[src/rtl/l2_mem_arbiter_pkg.sv]
// Shared types for the L2 block-port arbiter: FSM states, port ids and default widths.
// No logic here; imported by the arbiter, its round-robin helper and the bus interface.
package l2_mem_arbiter_pkg;

  localparam int DEF_ADDR_W = 28;
  localparam int DEF_DATA_W = 128;

  typedef enum logic [1:0] {
    IDLE  = 2'd0,
    BUSY  = 2'd1,
    RESP  = 2'd2,
    GUARD = 2'd3
  } state_t;

  typedef enum logic {
    PORT_I = 1'b0,
    PORT_D = 1'b1
  } port_t;

endpackage

[src/rtl/l2_mem_arbiter_if.sv]
// Cache-side and memory-side signal bundle of the L2 arbiter.
// slave = arbiter view, master = the surrounding caches and memory.
interface l2_mem_arbiter_if
  import l2_mem_arbiter_pkg::*;
#(
  parameter int ADDR_W = DEF_ADDR_W,
  parameter int DATA_W = DEF_DATA_W
);
  logic              i_read;
  logic [ADDR_W-1:0] i_addr;
  logic [DATA_W-1:0] i_rdata;
  logic              i_ready;
  logic              d_read;
  logic              d_write;
  logic [ADDR_W-1:0] d_addr;
  logic [DATA_W-1:0] d_wdata;
  logic [DATA_W-1:0] d_rdata;
  logic              d_ready;
  logic              mem_read;
  logic              mem_write;
  logic [ADDR_W-1:0] mem_addr;
  logic [DATA_W-1:0] mem_wdata;
  logic [DATA_W-1:0] mem_rdata;
  logic              mem_ready;

  modport slave (
    input  i_read, i_addr, d_read, d_write, d_addr, d_wdata, mem_rdata, mem_ready,
    output i_rdata, i_ready, d_rdata, d_ready, mem_read, mem_write, mem_addr, mem_wdata
  );

  modport master (
    output i_read, i_addr, d_read, d_write, d_addr, d_wdata, mem_rdata, mem_ready,
    input  i_rdata, i_ready, d_rdata, d_ready, mem_read, mem_write, mem_addr, mem_wdata
  );
endinterface

[src/rtl/l2_mem_arbiter_rr_arb2.sv]
// Two-way round-robin grant: combinational grant, last_grant updated only when upd is high.
// On a tie the port that did not win last time is granted.
module rr_arb2
  import l2_mem_arbiter_pkg::*;
(
  input  logic       clk,
  input  logic       rst,
  input  logic [1:0] req,  // bit index is the port_t value
  input  logic       upd,
  output logic [1:0] gnt
);
  port_t last_grant;

  always_comb begin
    gnt = req;
    if (req == 2'b11) begin
      gnt = (last_grant == PORT_I) ? 2'b10 : 2'b01;
    end
  end

  always_ff @(posedge clk) begin
    if (rst) begin
      last_grant <= PORT_I;
    end else if (upd && (gnt != 2'b00)) begin
      last_grant <= gnt[1] ? PORT_D : PORT_I;
    end
  end
endmodule

[src/rtl/l2_mem_arbiter.sv]
// Shares one block memory port between ICache and DCache, one transaction at a time, round-robin.
// All outputs registered: grant->mem request +1 cycle, mem_ready->ready pulse +1, then one guard cycle.
module l2_mem_arbiter
  import l2_mem_arbiter_pkg::*;
#(
  parameter int ADDR_W = DEF_ADDR_W,
  parameter int DATA_W = DEF_DATA_W
)
(
  input  logic                clk,
  input  logic                proc_reset,
  l2_mem_arbiter_if.slave     bus
);
  state_t            state_q, state_d;
  port_t             owner_q;
  logic              mem_read_q, mem_write_q;
  logic [ADDR_W-1:0] addr_q;
  logic [DATA_W-1:0] wdata_q;
  logic [DATA_W-1:0] i_rdata_q, d_rdata_q;
  logic              i_ready_q, d_ready_q;
  logic [1:0]        req, gnt;
  logic              grant_en, done;

  assign req      = {bus.d_read | bus.d_write, bus.i_read};
  assign grant_en = (state_q == IDLE) && (req != 2'b00);
  assign done     = (state_q == BUSY) && bus.mem_ready;

  rr_arb2 u_arb (
    .clk (clk),
    .rst (proc_reset),
    .req (req),
    .upd (grant_en),
    .gnt (gnt)
  );

  always_ff @(posedge clk) begin
    if (proc_reset) state_q <= IDLE;
    else            state_q <= state_d;
  end

  // GUARD exists so the owner's still-high request is not granted again
  // while its registered ready pulse reaches the cache.
  always_comb begin
    state_d = state_q;
    case (state_q)
      IDLE:    if (req != 2'b00) state_d = BUSY;
      BUSY:    if (bus.mem_ready) state_d = RESP;
      RESP:    state_d = GUARD;
      GUARD:   state_d = IDLE;
      default: state_d = IDLE;
    endcase
  end

  always_ff @(posedge clk) begin
    if (proc_reset) begin
      owner_q     <= PORT_I;
      mem_read_q  <= 1'b0;
      mem_write_q <= 1'b0;
      addr_q      <= '0;
      wdata_q     <= '0;
      i_rdata_q   <= '0;
      d_rdata_q   <= '0;
      i_ready_q   <= 1'b0;
      d_ready_q   <= 1'b0;
    end else begin
      i_ready_q <= 1'b0;
      d_ready_q <= 1'b0;
      if (grant_en) begin
        if (gnt[1]) begin
          // A write-back wins if the DCache raises both strobes.
          owner_q     <= PORT_D;
          addr_q      <= bus.d_addr;
          wdata_q     <= bus.d_wdata;
          mem_write_q <= bus.d_write;
          mem_read_q  <= ~bus.d_write;
        end else begin
          owner_q     <= PORT_I;
          addr_q      <= bus.i_addr;
          wdata_q     <= '0;
          mem_write_q <= 1'b0;
          mem_read_q  <= 1'b1;
        end
      end
      if (done) begin
        mem_read_q  <= 1'b0;
        mem_write_q <= 1'b0;
        if (owner_q == PORT_I) begin
          i_ready_q <= 1'b1;
          if (mem_read_q) i_rdata_q <= bus.mem_rdata;
        end else begin
          d_ready_q <= 1'b1;
          if (mem_read_q) d_rdata_q <= bus.mem_rdata;
        end
      end
    end
  end

  assign bus.mem_read  = mem_read_q;
  assign bus.mem_write = mem_write_q;
  assign bus.mem_addr  = addr_q;
  assign bus.mem_wdata = wdata_q;
  assign bus.i_rdata   = i_rdata_q;
  assign bus.i_ready   = i_ready_q;
  assign bus.d_rdata   = d_rdata_q;
  assign bus.d_ready   = d_ready_q;

  a_no_read_and_write: assert property (@(posedge clk) disable iff (proc_reset)
    !(bus.d_read && bus.d_write));
endmodule

[src/flat_wrapper.sv]
// flat-port wrapper written by rule: the top's interface ports become plain ports
module l2_mem_arbiter_flat import l2_mem_arbiter_pkg::*;
#(
  parameter int ADDR_W = DEF_ADDR_W,
  parameter int DATA_W = DEF_DATA_W
)
  (clk, proc_reset, bus_i_read, bus_i_addr, bus_d_read, bus_d_write, bus_d_addr, bus_d_wdata, bus_mem_rdata, bus_mem_ready, bus_i_rdata, bus_i_ready, bus_d_rdata, bus_d_ready, bus_mem_read, bus_mem_write, bus_mem_addr, bus_mem_wdata);
  l2_mem_arbiter_if #(.ADDR_W(ADDR_W), .DATA_W(DATA_W)) bus_i ();
  input  logic clk;
  input  logic proc_reset;
  input wire logic [$bits(bus_i.i_read)-1:0] bus_i_read;
  input wire logic [$bits(bus_i.i_addr)-1:0] bus_i_addr;
  input wire logic [$bits(bus_i.d_read)-1:0] bus_d_read;
  input wire logic [$bits(bus_i.d_write)-1:0] bus_d_write;
  input wire logic [$bits(bus_i.d_addr)-1:0] bus_d_addr;
  input wire logic [$bits(bus_i.d_wdata)-1:0] bus_d_wdata;
  input wire logic [$bits(bus_i.mem_rdata)-1:0] bus_mem_rdata;
  input wire logic [$bits(bus_i.mem_ready)-1:0] bus_mem_ready;
  output wire logic [$bits(bus_i.i_rdata)-1:0] bus_i_rdata;
  output wire logic [$bits(bus_i.i_ready)-1:0] bus_i_ready;
  output wire logic [$bits(bus_i.d_rdata)-1:0] bus_d_rdata;
  output wire logic [$bits(bus_i.d_ready)-1:0] bus_d_ready;
  output wire logic [$bits(bus_i.mem_read)-1:0] bus_mem_read;
  output wire logic [$bits(bus_i.mem_write)-1:0] bus_mem_write;
  output wire logic [$bits(bus_i.mem_addr)-1:0] bus_mem_addr;
  output wire logic [$bits(bus_i.mem_wdata)-1:0] bus_mem_wdata;
  assign bus_i.i_read = bus_i_read;
  assign bus_i.i_addr = bus_i_addr;
  assign bus_i.d_read = bus_d_read;
  assign bus_i.d_write = bus_d_write;
  assign bus_i.d_addr = bus_d_addr;
  assign bus_i.d_wdata = bus_d_wdata;
  assign bus_i.mem_rdata = bus_mem_rdata;
  assign bus_i.mem_ready = bus_mem_ready;
  assign bus_i_rdata = bus_i.i_rdata;
  assign bus_i_ready = bus_i.i_ready;
  assign bus_d_rdata = bus_i.d_rdata;
  assign bus_d_ready = bus_i.d_ready;
  assign bus_mem_read = bus_i.mem_read;
  assign bus_mem_write = bus_i.mem_write;
  assign bus_mem_addr = bus_i.mem_addr;
  assign bus_mem_wdata = bus_i.mem_wdata;
  l2_mem_arbiter #(.ADDR_W(ADDR_W), .DATA_W(DATA_W)) u_core (.clk(clk), .proc_reset(proc_reset), .bus(bus_i));
endmodule
[config.mk]
export PLATFORM = ihp-sg13g2
export DESIGN_NAME = l2_mem_arbiter_flat
export DESIGN_NICKNAME = d
export VERILOG_FILES = /design/src/rtl/l2_mem_arbiter_pkg.sv /design/src/rtl/l2_mem_arbiter_if.sv /design/src/rtl/l2_mem_arbiter_rr_arb2.sv /design/src/rtl/l2_mem_arbiter.sv /design/src/flat_wrapper.sv
export SDC_FILE = /design/constraint.sdc
export NUM_CORES = 1
export LEC_CHECK = 0
export ABC_AREA = 0
export BUFFER_PORTS_ARGS = -buffer_cell sg13g2_buf_2
export CORE_ASPECT_RATIO = 2
export CORE_MARGIN = 20
export CORE_UTILIZATION = 27
export CTS_CLUSTER_SIZE = 4
export DETAILED_ROUTE_END_ITERATION = 8
export GPL_ROUTABILITY_DRIVEN = 0
export MAX_ROUTING_LAYER = Metal4
export PLACE_DENSITY = 0.48
export SKIP_CTS_REPAIR_TIMING = 1
export SLEW_MARGIN = 5
export SYNTH_ARGS = -nofsm -noshare
export SYNTH_HDL_FRONTEND = slang
export SYNTH_SLANG_ARGS = --single-unit
[constraint.sdc]
create_clock -name clk -period 2.5 [get_ports clk]
set_clock_uncertainty 0.15 [all_clocks]
set_input_delay 0.125 -clock clk [delete_from_list [all_inputs] [get_ports clk]]
set_output_delay 0.125 -clock clk [all_outputs]
set_load 0.05 [all_outputs]
[ihp-sg13g2_excerpts/config.mk]
# Some lines of ihp-sg13g2/config.mk
# A value set with ?= is a default, which the design's own settings replace.
export DONT_USE_CELLS += \
sg13g2_lgcp_1 \
sg13g2_sighold \
sg13g2_slgcp_1 \
sg13g2_dfrbp_2
export IO_PLACER_V ?= Metal2
export IO_PLACER_H ?= Metal3
export MIN_ROUTING_LAYER    ?= Metal2
export MAX_ROUTING_LAYER    ?= Metal5
[ihp-sg13g2_excerpts/tech.lef]
# Some lines of ihp-sg13g2/lef/sg13g2_tech.lef
LAYER Metal2
  TYPE ROUTING ;
  DIRECTION VERTICAL ;
  PITCH 0.48 ;
  WIDTH 0.20 ;
END Metal2
LAYER Metal3
  TYPE ROUTING ;
  DIRECTION HORIZONTAL ;
  PITCH 0.42 ;
  WIDTH 0.20 ;
END Metal3
LAYER Metal4
  TYPE ROUTING ;
  DIRECTION VERTICAL ;
  PITCH 0.48 ;
  WIDTH 0.20 ;
END Metal4
LAYER Metal5
  TYPE ROUTING ;
  DIRECTION HORIZONTAL ;
  PITCH 0.42 ;
  WIDTH 0.20 ;
END Metal5
# Some lines of ihp-sg13g2/lef/sg13g2_stdcell.lef
SITE CoreSite
  CLASS CORE ;
  SIZE 0.48 BY 3.78 ;
END CoreSite
[ihp-sg13g2_excerpts/setRC.tcl]
# Some lines of ihp-sg13g2/setRC.tcl
# Resistance in kohm and capacitance in pF, per um of wire. Final timing uses extracted values instead.
set_layer_rc -layer Metal2 -resistance 2.53519E-03 -capacitance 1.69121E-04
set_layer_rc -layer Metal3 -resistance 1.54329E-03 -capacitance 1.82832E-04
set_layer_rc -layer Metal4 -resistance 6.31424E-04 -capacitance 1.66454E-04
set_layer_rc -layer Metal5 -resistance 6.84051E-04 -capacitance 8.57431E-05
set_wire_rc -signal -resistance 2.07259E-03 -capacitance 1.73072E-04
set_wire_rc -clock -resistance 2.48603E-03 -capacitance 1.44812E-04
[ihp-sg13g2_excerpts/cells.lib]
/* Parts of the Liberty data used for synthesis and timing (excerpt, values as in the source). It
   holds, for a selection of cell families, the type with the most instances after synthesis of the
   first run. Some cells of the worst setup path after layout of the first run are included. Delay
   tables are given for some arcs of that path. Of an arc's conditions, only those that set its
   delay on the path are kept. Other cells, attributes and tables are omitted. */
/* ihp-sg13g2/lib/sg13g2_stdcell_typ_1p20V_25C.lib */
library (sg13g2_stdcell_typ_1p20V_25C) {
  delay_model : table_lookup;
  capacitive_load_unit (1,pf);
  leakage_power_unit : "1pW";
  time_unit : "1ns";
  voltage_unit : "1V";
  nom_temperature : 25;
  nom_voltage : 1.2;
  operating_conditions (sg13g2_stdcell_typ_1p20V_25C) {
    process : 1;
    temperature : 25;
    voltage : 1.2;
  }
  lu_table_template (TIMING_DELAY_7x7ds1) {
    variable_1 : input_net_transition;
    variable_2 : total_output_net_capacitance;
  }
  cell (sg13g2_a21oi_1) {
    area : 9.072;
    cell_leakage_power : 114.477;
    pin (Y) {
      direction : "output";
      function : "!((A1*A2)+B1)";
    }
    pin (A1) {
      direction : "input";
      capacitance : 0.00301392;
      rise_capacitance : 0.00298592;
      fall_capacitance : 0.00304192;
    }
    pin (A2) {
      direction : "input";
      capacitance : 0.00304949;
      rise_capacitance : 0.00309582;
      fall_capacitance : 0.00300316;
    }
    pin (B1) {
      direction : "input";
      capacitance : 0.00287829;
      rise_capacitance : 0.0029488;
      fall_capacitance : 0.00280779;
    }
  }
  cell (sg13g2_a221oi_1) {
    area : 14.5152;
    pin (Y) {
      direction : "output";
      function : "!((A1*A2)+(B1*B2)+C1)";
      timing () {
        related_pin : "B1";
        timing_sense : negative_unate;
        timing_type : combinational;
        when : "(A1 * !A2 * B2 * !C1)";
        cell_rise (TIMING_DELAY_7x7ds1) {
          index_1 ("0.0186, 0.0966, 0.174, 0.3294, 0.6408, 1.263, 2.5074");
          index_2 ("0.001, 0.0234, 0.039, 0.0648, 0.108, 0.18, 0.3");
          values ( \
            "0.0954356, 0.296232, 0.433787, 0.660945, 1.04095, 1.67418, 2.72955", \
            "0.122105, 0.32595, 0.464102, 0.691878, 1.0722, 1.70558, 2.76193", \
            "0.141586, 0.351917, 0.490416, 0.718543, 1.0994, 1.73289, 2.78956", \
            "0.169938, 0.40228, 0.54362, 0.772564, 1.15366, 1.78748, 2.84372", \
            "0.207464, 0.48954, 0.64349, 0.881386, 1.26593, 1.90095, 2.95675", \
            "0.254606, 0.618826, 0.801697, 1.06937, 1.4767, 2.12261, 3.17955", \
            "0.323366, 0.80188, 1.03714, 1.36095, 1.83484, 2.5348, 3.6255" \
          );
        }
      }
    }
    pin (A1) {
      direction : "input";
      capacitance : 0.00296655;
      rise_capacitance : 0.00294125;
      fall_capacitance : 0.00299185;
    }
    pin (A2) {
      direction : "input";
      capacitance : 0.00300247;
      rise_capacitance : 0.00305076;
      fall_capacitance : 0.00295419;
    }
    pin (B1) {
      direction : "input";
      capacitance : 0.00292453;
      rise_capacitance : 0.00291621;
      fall_capacitance : 0.00293285;
    }
    pin (B2) {
      direction : "input";
      capacitance : 0.00302059;
      rise_capacitance : 0.00308525;
      fall_capacitance : 0.00295594;
    }
    pin (C1) {
      direction : "input";
      capacitance : 0.0028559;
      rise_capacitance : 0.00293337;
      fall_capacitance : 0.00277843;
    }
  }
  cell (sg13g2_buf_1) {
    area : 7.2576;
    pin (X) {
      direction : "output";
      function : "A";
      timing () {
        related_pin : "A";
        timing_sense : positive_unate;
        timing_type : combinational;
        cell_rise (TIMING_DELAY_7x7ds1) {
          index_1 ("0.0186, 0.0966, 0.174, 0.3294, 0.6408, 1.263, 2.5074");
          index_2 ("0.001, 0.0234, 0.039, 0.0648, 0.108, 0.18, 0.3");
          values ( \
            "0.0497009, 0.115315, 0.158891, 0.230819, 0.350969, 0.551218, 0.884669", \
            "0.0829743, 0.149228, 0.192875, 0.26469, 0.385024, 0.585176, 0.91895", \
            "0.103788, 0.170779, 0.214343, 0.286279, 0.406452, 0.606907, 0.940268", \
            "0.132908, 0.202704, 0.246186, 0.317797, 0.437829, 0.63809, 0.971759", \
            "0.172056, 0.249008, 0.292117, 0.363637, 0.483223, 0.683356, 1.01661", \
            "0.224761, 0.315172, 0.358203, 0.429152, 0.5489, 0.747993, 1.08054", \
            "0.295565, 0.406667, 0.45348, 0.525325, 0.64542, 0.845755, 1.1786" \
          );
        }
      }
    }
    pin (A) {
      direction : "input";
      capacitance : 0.00226339;
      rise_capacitance : 0.00229273;
      fall_capacitance : 0.00223405;
    }
  }
  cell (sg13g2_buf_4) {
    area : 14.5152;
    cell_leakage_power : 337.354;
    pin (X) {
      direction : "output";
      function : "A";
    }
    pin (A) {
      direction : "input";
      capacitance : 0.00370215;
      rise_capacitance : 0.0038592;
      fall_capacitance : 0.00354511;
    }
  }
  cell (sg13g2_dfrbpq_1) {
    area : 48.9888;
    cell_leakage_power : 510.516;
    pin (Q) {
      direction : "output";
      function : "IQ";
    }
    pin (CLK) {
      direction : "input";
      capacitance : 0.00276968;
      rise_capacitance : 0.00296935;
      fall_capacitance : 0.00253673;
    }
    pin (D) {
      direction : "input";
      capacitance : 0.00141962;
      rise_capacitance : 0.00140953;
      fall_capacitance : 0.00142972;
    }
    pin (RESET_B) {
      direction : "input";
      capacitance : 0.00508666;
      rise_capacitance : 0.00509659;
      fall_capacitance : 0.00507838;
    }
    ff (IQ,IQN) {
      clear : "RESET_B'";
      clocked_on : "CLK";
      next_state : "D";
    }
  }
  cell (sg13g2_inv_1) {
    area : 5.4432;
    cell_leakage_power : 63.0032;
    pin (Y) {
      direction : "output";
      function : "!(A)";
    }
    pin (A) {
      direction : "input";
      capacitance : 0.00286745;
      rise_capacitance : 0.0029192;
      fall_capacitance : 0.00281571;
    }
  }
  cell (sg13g2_nand2_1) {
    area : 7.2576;
    cell_leakage_power : 81.2456;
    pin (Y) {
      direction : "output";
      function : "!(A*B)";
    }
    pin (A) {
      direction : "input";
      capacitance : 0.00288593;
      rise_capacitance : 0.00292764;
      fall_capacitance : 0.00284422;
    }
    pin (B) {
      direction : "input";
      capacitance : 0.00297812;
      rise_capacitance : 0.00309603;
      fall_capacitance : 0.0028602;
    }
  }
  cell (sg13g2_or2_1) {
    area : 9.072;
    pin (X) {
      direction : "output";
      function : "(A+B)";
      timing () {
        related_pin : "A";
        timing_sense : positive_unate;
        timing_type : combinational;
        cell_rise (TIMING_DELAY_7x7ds1) {
          index_1 ("0.0186, 0.0966, 0.174, 0.3294, 0.6408, 1.263, 2.5074");
          index_2 ("0.001, 0.0234, 0.039, 0.0648, 0.108, 0.18, 0.3");
          values ( \
            "0.0563667, 0.122341, 0.165774, 0.237463, 0.357008, 0.555979, 0.887581", \
            "0.0935304, 0.160028, 0.203514, 0.275138, 0.394738, 0.594669, 0.925671", \
            "0.117497, 0.184864, 0.228309, 0.299867, 0.419418, 0.618627, 0.95038", \
            "0.152188, 0.221451, 0.264793, 0.336617, 0.45612, 0.655116, 0.987167", \
            "0.198737, 0.275622, 0.318411, 0.389313, 0.508599, 0.707384, 1.03908", \
            "0.261431, 0.350174, 0.393657, 0.464476, 0.583084, 0.781821, 1.1128", \
            "0.339497, 0.449747, 0.495955, 0.566761, 0.686559, 0.884863, 1.21571" \
          );
        }
      }
    }
    pin (A) {
      direction : "input";
      capacitance : 0.00246875;
      rise_capacitance : 0.0024593;
      fall_capacitance : 0.00247819;
    }
    pin (B) {
      direction : "input";
      capacitance : 0.00229712;
      rise_capacitance : 0.00234896;
      fall_capacitance : 0.00224527;
    }
  }
}
# [The excerpt's cells in the synthesized netlist of the first run]
[synth_cell_usage] cell_type="nand2_1" count=573 area_um2=4158.6
[synth_cell_usage] cell_type="dfrbpq_1" count=419 area_um2=20526.3
[synth_cell_usage] cell_type="a21oi_1" count=316 area_um2=2866.8
[synth_cell_usage] cell_type="buf_4" count=54 area_um2=783.8
[synth_cell_usage] cell_type="buf_1" count=47 area_um2=341.1
[synth_cell_usage] cell_type="inv_1" count=30 area_um2=163.3
[synth_cell_usage] cell_type="a221oi_1" count=28 area_um2=406.4
[synth_cell_usage] cell_type="or2_1" count=1 area_um2=9.1
[synth_cell_usage] cell_type="other types (18)" count=415 area_um2=5798.8
[synth_cell_usage] cell_type="total" count=1883 area_um2=35054.2

# [Slew, load and delay along the final worst setup path of the first run]
# Extracted parasitics: loads include the wires, and delays are computed at the effective capacitance, not at the whole load.
[layout_launch] kind="input to register" port_arrival_ns=0.1250
[layout_path_arcs] cell_type="dlygate4sd3_1" arc="A->X" edge_in_out="rise->rise" input_wire_delay_ns=0.0001 input_transition_ns=0.0001 fanout=1 load_cap_pF=0.0119 arc_delay_ns=0.3734
[layout_path_arcs] cell_type="buf_2" arc="A->X" edge_in_out="rise->rise" input_wire_delay_ns=0.0002 input_transition_ns=0.0672 fanout=3 load_cap_pF=0.0165 arc_delay_ns=0.1033
[layout_path_arcs] cell_type="or2_1" arc="A->X" edge_in_out="rise->rise" input_wire_delay_ns=0.0002 input_transition_ns=0.0452 fanout=2 load_cap_pF=0.0076 arc_delay_ns=0.0885
[layout_path_arcs] cell_type="and2_1" arc="A->X" edge_in_out="rise->rise" input_wire_delay_ns=0.0000 input_transition_ns=0.0406 fanout=6 load_cap_pF=0.0609 arc_delay_ns=0.2473
[layout_path_arcs] cell_type="buf_2" arc="A->X" edge_in_out="rise->rise" input_wire_delay_ns=0.0007 input_transition_ns=0.2526 fanout=6 load_cap_pF=0.0506 arc_delay_ns=0.2149
[layout_path_arcs] cell_type="buf_1" arc="A->X" edge_in_out="rise->rise" input_wire_delay_ns=0.0009 input_transition_ns=0.1116 fanout=8 load_cap_pF=0.0351 arc_delay_ns=0.1859
[layout_path_arcs] cell_type="buf_1" arc="A->X" edge_in_out="rise->rise" input_wire_delay_ns=0.0002 input_transition_ns=0.1486 fanout=8 load_cap_pF=0.0403 arc_delay_ns=0.2102
[layout_path_arcs] cell_type="nand2_1" arc="B->Y" edge_in_out="rise->fall" input_wire_delay_ns=0.0008 input_transition_ns=0.1697 fanout=1 load_cap_pF=0.0071 arc_delay_ns=0.1063
[layout_path_arcs] cell_type="a221oi_1" arc="B1->Y" edge_in_out="fall->rise" input_wire_delay_ns=0.0001 input_transition_ns=0.0671 fanout=1 load_cap_pF=0.0046 arc_delay_ns=0.1451
[layout_path_arcs] cell_type="dlygate4sd3_1" arc="A->X" edge_in_out="rise->rise" input_wire_delay_ns=0.0000 input_transition_ns=0.1273 fanout=1 load_cap_pF=0.0027 arc_delay_ns=0.4034
[layout_capture] arrival_ns=2.2066 required_time_ns=2.5802 slack_ns=0.3736

==> run summary, run 1 <==
=================================================================================================
Clock tree from TritonCTS                                                                    done
Count of standard-cell rows                                                                   134
Final instance count without filler cells                                                    3569
Dominant cells by area after synthesis                                               sg13g2_dfrbpq_1 (59%), sg13g2_nand2_1 (12%), sg13g2_a21oi_1 (8.2%), sg13g2_a21oi_2 (4.1%), sg13g2_nand3_1 (3.4%)
Net count of the finished layout                                                             3880
GRT Util Overall                                                                            11.6%
Worst setup timing slack at the placement stage                                          0.560 ns
Maximum buffer depth of the clock tree                                                          3
Final max-slew violation count                                                                  0
Slew at the pin with the worst max-slew slack                                            0.649 ns
HPWL after detailed placement                                                             90.5 mm
Pin count of the biggest net entering global routing                                           17
Most used flip-flop cell after synthesis                                             sg13g2_dfrbpq_1
Max_slew headroom                                                                           74.1%
Share of Yosys cell area claimed by the top area cell type                                  58.6%
Tap cell count                                                                                  0
Root Driver                                                                          sg13g2_buf_16
Critical path cell sequence                                                          dlygate4sd3_1, buf_2, or2_1, and2_1, buf_2, buf_1, buf_1, nand2_1, a221oi_1, dlygate4sd3_1
Leakage dissipation                                                                       5060 nW
Area Overhead vs Synth                                                                      56.3%
Vias                                                                                        18300
Endpoint type of the worst setup path                                                        flop
Shortest clock period the worst path allows after layout                                  2.13 ns
Final design area excluding fillers                                                   54800 sq um
Unrepaired setup endpoints after global routing                                                no
# H-tree levels                                                                                 4
Avg Cell Area, Syn                                                                     18.6 sq um
Number of ports placed on the die boundary                                                    734
Port buffer count                                                                             733
Synthesized instance count                                                                   1883
Number of max-cap violations                                                                    0
Outcome                                                                              finished with violations
Final Hold Fails                                                                                0
Period Utilization, post-route                                                              85.1%
Startpoint type of the worst setup path                                                input port
WL/cell                                                                                   31.2 um
Dominant cell type by area after synthesis                                           sg13g2_dfrbpq_1
Starting Density                                                                            27.2%
Overall die area                                                                     162000 sq um
Peak per-stage delay on the critical path                                                 0.40 ns
Fmax                                                                                      470 MHz
Violation count after the first detailed-route iteration                                      846
Synthesis Warnings                                                                              1
Number of endpoints failing setup at the final stage                                            0
Mapped cell area                                                                      35100 sq um
Required time reported for the critical path endpoint                                     2.58 ns
IR Drop Worst-Case VDD                                                                    9.78 mV
Hold Path Class                                                                      input port to flop
Number of distinct library cell variants in the gate-level netlist after synthesis             26
Synth Register Bits                                                                           419
Worst setup path class                                                               input port to flop
Area of placed instances                                                              43700 sq um
Aggregate negative setup slack                                                               0 ns
Number of sinks driven by the clock tree                                                      419
First-pass GRT wire length                                                                 152 mm
Pre-antenna DRT Iters                                                                           5
Total length of routed wires                                                               111 mm
Number of max-fanout violations in the final report                                             1
Worst Setup Slack, final                                                                 0.374 ns
Num CTS Buffers                                                                               122
Pwr/cell area                                                                         396 nW/um^2
Final ANT Viol Nets                                                                             0
Fraction of final layout cells with drive strength greater than 1                           30.9%
Hold Worst Slack                                                                        0.0429 ns
Area of the placeable core                                                           129000 sq um
Top post-synthesis cells by count                                                    sg13g2_nand2_1 (573), sg13g2_dfrbpq_1 (419), sg13g2_a21oi_1 (316), sg13g2_nand3_1 (131)
Worst skew pair latency                                                                   0.35 ns
Die X                                                                                      295 um
Via/cell ratio                                                                               5.13
Sequential share of the synthesized area                                                    58.6%
Floorplan die height                                                                       550 um
Overall overflow remaining after global route                                                   0
Slowest cell on the critical path                                                    sg13g2_dlygate4sd3_1
Number of global-route vias before repair                                                   18568
Failing checks                                                                       fanout limit
Top-count cell post-synth                                                            sg13g2_nand2_1
Clk slew on worst S/H paths                                                               0.02 ns
Number of antenna violations at the first check in global routing                               1
Remaining routing DRC violations                                                                0
Post-placement cell count                                                                    3120
CP Data Arrival Time                                                                      2.21 ns
Maximum fanout along the worst path                                                             8
=================================================================================================
-- power breakdown --
| group | internal, W | total (W) | switching, W |
|---|---|---|---|
| Combinational | 0.000759 | 0.00194 | 0.00118 |
| Sequential | 0.00942 | 0.00952 | 0.0000915 |
| Clock | 0.00745 | 0.0103 | 0.00281 |
| Total | 0.0176 | 0.0217 | 0.00408 |
-- final cells by class --
class / count / area (sq um)
Sequential cell: 419 / 20500
Inverter: 30 / 163
Fill cell: 7799 / 74100
Multi-Input combinational cell: 1269 / 11400
Antenna cell: 1 / 5.44
Tie cell: 419 / 3040
Clock inverter: 1 / 5.44
Timing Repair Buffer: 1301 / 13800
Clock buffer: 129 / 5850
-- cell families after synthesis --
group / count (synthesis) / share of synthesized area, %
AOI/OAI and AO/OA: 444 / 13.5
other: 1 / 0.0207
and+or+nand+nor: 825 / 19.0
buffers and inverters: 194 / 8.93
DFF: 419 / 58.6
-- through the flow --
stage	utilization [%]	power (W)
after floorplan	-	0.0106
after global placement	33.9	0.0111
after detailed placement	33.9	0.0112
after CTS	38.5	0.0215
after global routing	42.5	0.0223
final	42.5	0.0217
-- flip-flops by register name (all words and copies together) (netlist names) --
name                  count
u_core.bus.d_rdata      128
u_core.bus.i_rdata      128
u_core.bus.mem_wdata    128
u_core.bus.mem_addr      28
u_core.state_q            2
u_core.bus.d_ready        1
u_core.bus.i_ready        1
u_core.bus.mem_read       1
u_core.bus.mem_write      1
u_core.owner_q            1
-- worst paths after layout --
path,slack (ns),start,end,depth (start not counted)
setup / recovery,0.37,bus_d_write,u_core.bus.mem_addr[14],10
setup reg to reg,0.39,u_core.owner_q,u_core.bus.mem_addr[14],8
hold reg to reg,0.14,u_core.bus.mem_wdata[89],u_core.bus.mem_wdata[89],2
hold / removal,0.04,proc_reset,u_core.bus.d_rdata[75],3
-- placed cells by master, fill, tap and decap left out --
| cell | Yosys | layout |
|---|---|---|
| sg13g2_a21oi_1 | 316 | 316 |
| sg13g2_a21oi_2 | 100 | 100 |
| sg13g2_a221oi_1 | 28 | 28 |
| sg13g2_and2_1 | 2 | 2 |
| sg13g2_and3_1 | 1 | 1 |
| sg13g2_antennanp | 0 | 1 |
| sg13g2_buf_1 | 47 | 215 |
| sg13g2_buf_16 | 23 | 129 |
| sg13g2_buf_2 | 10 | 760 |
| sg13g2_buf_4 | 54 | 2 |
| sg13g2_buf_8 | 30 | 6 |
| sg13g2_dfrbpq_1 | 419 | 419 |
| sg13g2_dlygate4sd3_1 | 0 | 318 |
| sg13g2_inv_1 | 30 | 31 |
| sg13g2_nand2_1 | 573 | 573 |
| sg13g2_nand2_2 | 100 | 100 |
| sg13g2_nand2b_1 | 2 | 2 |
| sg13g2_nand3_1 | 131 | 131 |
| sg13g2_nor2_1 | 4 | 4 |
| sg13g2_nor2_2 | 1 | 1 |
| sg13g2_nor2b_1 | 1 | 1 |
| sg13g2_nor2b_2 | 1 | 1 |
| sg13g2_nor3_1 | 2 | 2 |
| sg13g2_nor3_2 | 3 | 3 |
| sg13g2_nor4_1 | 2 | 2 |
| sg13g2_nor4_2 | 1 | 1 |
| sg13g2_or2_1 | 1 | 1 |
| sg13g2_tiehi | 1 | 419 |
-- worst max-delay path: cells and delay by family --
family / cells / cell delay (ns)
and+or+nand+nor: 3 / 0.45
buffers and inverters: 6 / 1.48
AOI/OAI and AO/OA: 1 / 0.15
-- per-layer routing --
metal	wire length, um	GRT usage (%)
Metal5	0	-
Metal4	2150	0.363
Metal3	53800	14.7
Metal2	55300	19.2
No activity file was read; power rests on OpenSTA's default activity.
==> inputs of run 2 (changes only) <==
--- a/config.mk
+++ b/config.mk
@@ -6,6 +6,7 @@
 export NUM_CORES = 1
 export LEC_CHECK = 0
 export ABC_AREA = 0
+export ABC_CLOCK_PERIOD_IN_PS = 2500
 export BUFFER_PORTS_ARGS = -buffer_cell sg13g2_buf_2
 export CORE_ASPECT_RATIO = 2
 export CORE_MARGIN = 20
@@ -15,8 +16,10 @@
 export GPL_ROUTABILITY_DRIVEN = 0
 export MAX_ROUTING_LAYER = Metal4
 export PLACE_DENSITY = 0.48
+export REMOVE_ABC_BUFFERS = 1
 export SKIP_CTS_REPAIR_TIMING = 1
 export SLEW_MARGIN = 5
 export SYNTH_ARGS = -nofsm -noshare
 export SYNTH_HDL_FRONTEND = slang
+export SYNTH_HIERARCHICAL = 1
 export SYNTH_SLANG_ARGS = --single-unit
==> run summary, run 2 <==
================================================================================
Unrepaired setup endpoints after global routing                               no
CP Data Arrival Time                                                     2.16 ns   -0.05 ns
Slew at the pin with the worst max-slew slack                           0.474 ns   -0.175 ns
Worst skew pair latency                                                  0.35 ns   about the same
Area used by multi-input combinational logic                         13400 sq um   +18%
Net switching share of the total power                                     18.9%   +0.083 points
Die X                                                                     300 um   +1.6%
Final Power                                                             0.0219 W   +1.1%
Filler cell count in the final layout                                       7945   +1.9%
WL/cell                                                                  32.1 um   +3.0%
Period Utilization, post-route                                             83.4%   -1.7 points
Area of placed instances                                             46000 sq um   +5.1%
Number of max-cap violations                                                   0   unchanged
Count of standard-cell rows                                                  136   +1.5%
Logic pwr share                                                             9.7%   +0.8 points
Worst setup path class                                              input port to flop
Detail Route Metal3 WL                                                   59.3 mm   +10%
Final ANT Viol Nets                                                            0   unchanged
First-pass GRT wire length                                                154 mm   +1.4%
Hold Path Class                                                     flop to flop
Synthesis Warnings                                                             5   +4
Maximum buffer depth of the clock tree                                         3   unchanged
Final design area excluding fillers                                  57000 sq um   +4.0%
Reg2Reg Setup Slack                                                      0.59 ns   +0.20 ns
Avg Cell Area, Syn                                                    20.5 sq um   +9.9%
Pre-antenna DRT Iters                                                          5   unchanged
Tap cell count                                                                 0   unchanged
Area Overhead vs Synth                                                     56.7%
Overall die area                                                    167000 sq um   +3.4%
Number of antenna violations at the first check in global routing              0   -1
Number of max-fanout violations in the final report                            1   unchanged
Outcome                                                             finished with violations
Total length of routed wires                                              112 mm   +0.42%
GRT Util Overall                                                           11.5%   -0.18 points
Synthesized instance count                                                  1778   -5.6%
Startpoint type of the worst setup path                               input port
Clk slew on worst S/H paths                                              0.02 ns   about the same
Port buffer count                                                            733   unchanged
Required time reported for the critical path endpoint                    2.58 ns   about the same
Pin count of the biggest net entering global routing                          17   unchanged
Metal4 wire len                                                          1.77 mm   -17%
Mapped cell area                                                     36400 sq um   +3.8%
Via/cell ratio                                                              5.24   +2.1%
Number of endpoints failing setup at the final stage                           0   unchanged
Hold Worst Slack                                                        0.136 ns   +0.0929 ns
Final Hold Fails                                                               0   unchanged
Number of sinks driven by the clock tree                                     420   +0.24%
Leakage dissipation                                                      5240 nW   +3.4%
Fraction of final layout cells with drive strength greater than 1          25.7%   -5.2 points
Starting Density                                                           27.3%   +0.098 points
Clk pwr share                                                              46.8%   -0.5 points
Max_slew headroom                                                          81.1%   +7.0 points
HPWL after detailed placement                                            91.1 mm   +0.68%
Pwr/cell area                                                        385 nW/um^2   -2.9%
Part of the total power dissipated in sequential elements                  43.6%   -0.2 points
Highest-count cells in the layout ignoring fill and taps            sg13g2_buf_2 (756), sg13g2_dfrbpq_1 (420), sg13g2_tiehi (420)
Overall overflow remaining after global route                                  0   unchanged
Maximum fanout along the worst path                                            8   unchanged
Fmax                                                                     480 MHz   +2.0%
Root Driver                                                         sg13g2_buf_16
Area of the placeable core                                          133000 sq um   +3.4%
# H-tree levels                                                                4   unchanged
Area occupied by registers                                           20600 sq um   +0.24%
Total net switching power                                              0.00414 W   +1.5%
Failing checks                                                      fanout limit
Clock tree from TritonCTS                                                   done
Remaining routing DRC violations                                               0   unchanged
Internal power contribution                                             0.0178 W   +0.95%
Endpoint type of the worst setup path                                       flop
IR Drop Worst-Case VDD                                                   6.72 mV   -31%
Vias                                                                       18226   -0.40%
Number of global-route vias before repair                                  18724   +0.84%
Antenna diode count                                                            0   -1
Layout Utilization                                                         42.8%   +0.26 points
Shortest clock period the worst path allows after layout                 2.08 ns   -0.0423 ns
Final max-slew violation count                                                 0   unchanged
Violation count after the first detailed-route iteration                     709   -16%
WL Metal2                                                                50.6 mm   -8.5%
Net count of the finished layout                                            3793   -2.2%
Most common cell after layout, fill and taps aside                  sg13g2_buf_2
Num CTS Buffers                                                              122   unchanged
Floorplan die height                                                      559 um   +1.7%
Number of ports placed on the die boundary                                   734   unchanged
================================================================================
==> run 2: cell count changes in the layout (fill, tap and decap cells not counted), moves of 129 or more <==
cell            change
sg13g2_nand2_1    -570
sg13g2_nor2b_1    +383
sg13g2_mux2_1     +284
sg13g2_a21oi_1    -155
sg13g2_o21ai_1    +132
sg13g2_nand3_1    -129
sg13g2_nand4_1    +129
==> run 2: path summary, 6_finish.rpt <==
kind,startpoint,end,cells after the start
hold / removal,u_core/bus.mem_addr[16],u_core/bus.mem_addr[16],2
setup reg to reg,u_core/u_arb/last_grant,u_core/bus.mem_addr[8],7
hold reg to reg,u_core/bus.mem_addr[16],u_core/bus.mem_addr[16],2
setup / recovery,bus_d_write,u_core/bus.mem_addr[8],11
==> run 2: worst max-delay path, stage by stage <==
cell	delay, ns
sg13g2_dlygate4sd3_1	0.35
sg13g2_buf_2	0.10
sg13g2_or2_1	0.10
sg13g2_inv_1	0.04
sg13g2_a21oi_1	0.22
sg13g2_buf_1	0.26
sg13g2_buf_1	0.23
sg13g2_mux2_1	0.20
sg13g2_dlygate4sd3_1	0.38
sg13g2_nor3_1	0.09
sg13g2_nor3_1	0.06
==> run 2: final cells by class <==
cell class                 instances  share of cell area (%)
tie                              420                    5.35
clock buffer                     129                    10.3
sequential                       420                    36.1
multi-input combinational       1166                    23.5
inverter                           5                  0.0477
timing repair buffer            1340                    24.7
==> run 2: power by group through the flow <==
stage          clock, W  sequential, W  combinational (W)
3_3_place_gp          0        0.00962            0.00175
6_report         0.0103        0.00956            0.00212
2_1_floorplan         0         0.0100           0.000715
5_1_grt          0.0107        0.00958            0.00226
4_1_cts          0.0104        0.00956            0.00176
3_5_place_dp          0        0.00962            0.00176
==> run 2: layer usage <==
| metal | track usage, % | up-vias | part of all wire [%] |
|---|---|---|---|
| Metal2 | 17.3 | 8386 | 45 |
| Metal3 | 15.7 | 271 | 53 |
| Metal5 | - | - | 0 |
| Metal1 | - | 9569 | - |
| Metal4 | 0.231 | 0 | 1.6 |
==> run 2: stage by stage <==
step                      instances  setup TNS, ns  worst slack (ns)
after CTS                      3162              0             0.744
after floorplan                2011       -1224.52             -3.96
after global routing           3480              0             0.395
final                          3480              0             0.416
after detailed placement       3033              0             0.644
after global placement         3029              0             0.786
==> inputs of run 3 (changes only) <==
--- a/config.mk
+++ b/config.mk
@@ -6,7 +6,7 @@
 export NUM_CORES = 1
 export LEC_CHECK = 0
 export ABC_AREA = 0
-export ABC_CLOCK_PERIOD_IN_PS = 2500
+export ABC_CLOCK_PERIOD_IN_PS = 2000
 export BUFFER_PORTS_ARGS = -buffer_cell sg13g2_buf_2
 export CORE_ASPECT_RATIO = 2
 export CORE_MARGIN = 20
==> constraint.sdc (replaced) <==
create_clock -name clk -period 2 [get_ports clk]
set_clock_uncertainty 0.15 [all_clocks]
set_input_delay 0.1 -clock clk [delete_from_list [all_inputs] [get_ports clk]]
set_output_delay 0.1 -clock clk [all_outputs]
set_load 0.05 [all_outputs]
==> run summary, run 3 (synthesis results as in run 2) <==
================================================================================
Number of sinks driven by the clock tree                                     420   unchanged
# H-tree levels                                                                4   unchanged
Worst skew pair latency                                                  0.36 ns   about the same
Clk pwr share                                                              46.8%   about the same
Max_slew headroom                                                          86.5%   +5.3 points
Final design area excluding fillers                                  57200 sq um   +0.35%
Pre-antenna DRT Iters                                                          4   -1
Maximum fanout along the worst path                                            8   unchanged
Final max-slew violation count                                                 0   unchanged
Internal power contribution                                             0.0223 W   +25%
CP Data Arrival Time                                                     2.04 ns   -0.12 ns
HPWL after detailed placement                                            91.4 mm   +0.32%
Vias                                                                       18153   -0.40%
Final Power                                                             0.0275 W   +25%
Slowest cell on the critical path                                   sg13g2_dlygate4sd3_1
Area of the placeable core                                          133000 sq um   unchanged
Endpoint type of the worst setup path                                       flop
Root Driver                                                         sg13g2_buf_16
Clock tree from TritonCTS                                                   done
Number of max-cap violations                                                   0   unchanged
Pwr/cell area                                                        480 nW/um^2   +25%
Total length of routed wires                                              112 mm   +0.13%
Metal4 wire len                                                          1.80 mm   +1.5%
Post-placement cell count                                                   3047   +0.46%
Number of antenna violations at the first check in global routing              1   +1
Reg2Reg Setup Slack                                                      0.21 ns   -0.38 ns
Fmax                                                                     511 MHz
Port buffer count                                                            733   unchanged
Aggregate negative setup slack                                              0 ns   unchanged
Shortest clock period the worst path allows after layout                 1.96 ns
Fraction of final layout cells with drive strength greater than 1          26.0%   +0.28 points
Net switching share of the total power                                     18.9%   +0.052 points
Critical path cell sequence                                         dlygate4sd3_1, buf_2, or2_1, inv_1, a21oi_1, buf_8, buf_2, buf_1, mux2_1, dlygate4sd3_1, nor3_1, nor3_1
Area Overhead vs Synth                                                     57.3%
Area occupied by registers                                           20600 sq um   unchanged
Remaining routing DRC violations                                               0   unchanged
Outcome                                                             finished with violations
Number of ports placed on the die boundary                                   734   unchanged
Peak per-stage delay on the critical path                                0.39 ns   about the same
Worst setup timing slack at the placement stage                         0.362 ns   -0.282 ns
Most common cell after layout, fill and taps aside                  sg13g2_buf_2
Final instance count without filler cells                                   3493   +0.37%
IR Drop Worst-Case VDD                                                   8.10 mV   +21%
Overall die area                                                    167000 sq um   unchanged
Unrepaired setup endpoints after global routing                               no
WL/cell                                                                  32.0 um   -0.24%
Maximum buffer depth of the clock tree                                         3   unchanged
Startpoint type of the worst setup path                               input port
Num CTS Buffers                                                              122   unchanged
Violation count after the first detailed-route iteration                     678   -4.4%
Area of placed instances                                             46200 sq um   +0.47%
Leakage dissipation                                                      5220 nW   -0.28%
Highest-count cells in the layout ignoring fill and taps            sg13g2_buf_2 (759), sg13g2_dfrbpq_1 (420), sg13g2_tiehi (420)
GRT Util Overall                                                           11.5%   about the same
Count of standard-cell rows                                                  136   unchanged
Die X                                                                     300 um   unchanged
WL Metal2                                                                51.3 mm   +1.3%
Failing checks                                                      fanout limit
Area used by multi-input combinational logic                         13400 sq um   unchanged
Filler cell count in the final layout                                       7958   +0.16%
Logic pwr share                                                             9.7%   about the same
Number of global-route vias before repair                                  18539   -0.99%
Pin count of the biggest net entering global routing                          17   unchanged
Clk slew on worst S/H paths                                              0.02 ns   about the same
Slew at the pin with the worst max-slew slack                           0.340 ns   -0.134 ns
Starting Density                                                           27.3%   unchanged
Part of the total power dissipated in sequential elements                  43.5%   about the same
Total net switching power                                              0.00519 W   +25%
Antenna diode count                                                            0   unchanged
Via/cell ratio                                                              5.20   -0.77%
Worst setup path class                                              input port to flop
Number of max-fanout violations in the final report                            1   unchanged
Number of endpoints failing setup at the final stage                           0   unchanged
Period Utilization, post-route                                             97.8%
Required time reported for the critical path endpoint                    2.08 ns   -0.50 ns
Net count of the finished layout                                            3806   +0.34%
Floorplan die height                                                      559 um   unchanged
Worst Setup Slack, final                                               0.0444 ns   -0.371 ns
Final Hold Fails                                                               0   unchanged
Detail Route Metal3 WL                                                   58.8 mm   -0.89%
Overall overflow remaining after global route                                  0   unchanged
First-pass GRT wire length                                                153 mm   -0.29%
Hold Path Class                                                     input port to flop
Final ANT Viol Nets                                                            0   unchanged
Tap cell count                                                                 0   unchanged
================================================================================
## run 3: path summary, 6_finish.rpt
kind	cells after the start	to	from
max	12	u_core/bus.mem_addr[8]	bus_d_write
min	6	u_core/bus.mem_wdata[7]	bus_d_read
max reg2reg	8	u_core/bus.mem_addr[8]	u_core/u_arb/last_grant
min reg2reg	2	u_core/bus.mem_addr[12]	u_core/bus.mem_addr[12]
## run 3: per-layer routing
layer | GRT usage [%] | vias up | part of all wire [%]
Metal3 | 15.5 | 248 | 53
Metal1 | - | 9598 | -
Metal2 | 17.6 | 8307 | 46
Metal4 | 0.223 | 0 | 1.6
Metal5 | - | - | 0
## run 3: worst max-delay path: cells and delay by family
kind / cells / cell delay (ns)
buffers and inverters: 7 / 1.37
muxes: 1 / 0.21
and+or+nand+nor: 3 / 0.26
AOI/OAI and AO/OA: 1 / 0.10
## run 3: final cells by class
cell class | count | share of cell area [%]
clock buffer | 129 | 10.2
inverter | 5 | 0.0476
multi-input combinational | 1166 | 23.4
sequential | 420 | 36.0
tie | 420 | 5.33
timing repair buffer | 1353 | 25.0
## run 3: power groups by stage
stage          clock, W  sequential [W]  combinational, W
6_report         0.0128          0.0119           0.00267
3_3_place_gp          0          0.0120           0.00221
5_1_grt          0.0134          0.0120           0.00285
3_5_place_dp          0          0.0120           0.00222
4_1_cts          0.0130          0.0119           0.00223
2_1_floorplan         0          0.0125          0.000893
## run 3: per-stage QoR
| step | hold WS [ns] | utilization, % |
|---|---|---|
| 2_1_floorplan | 0.00272 | - |
| 3_3_place_gp | 0.132 | 34.7 |
| 3_5_place_dp | 0.138 | 34.7 |
| 4_1_cts | -0.293 | 39.1 |
| 5_1_grt | 0.0753 | 42.9 |
| 6_report | 0.108 | 42.9 |
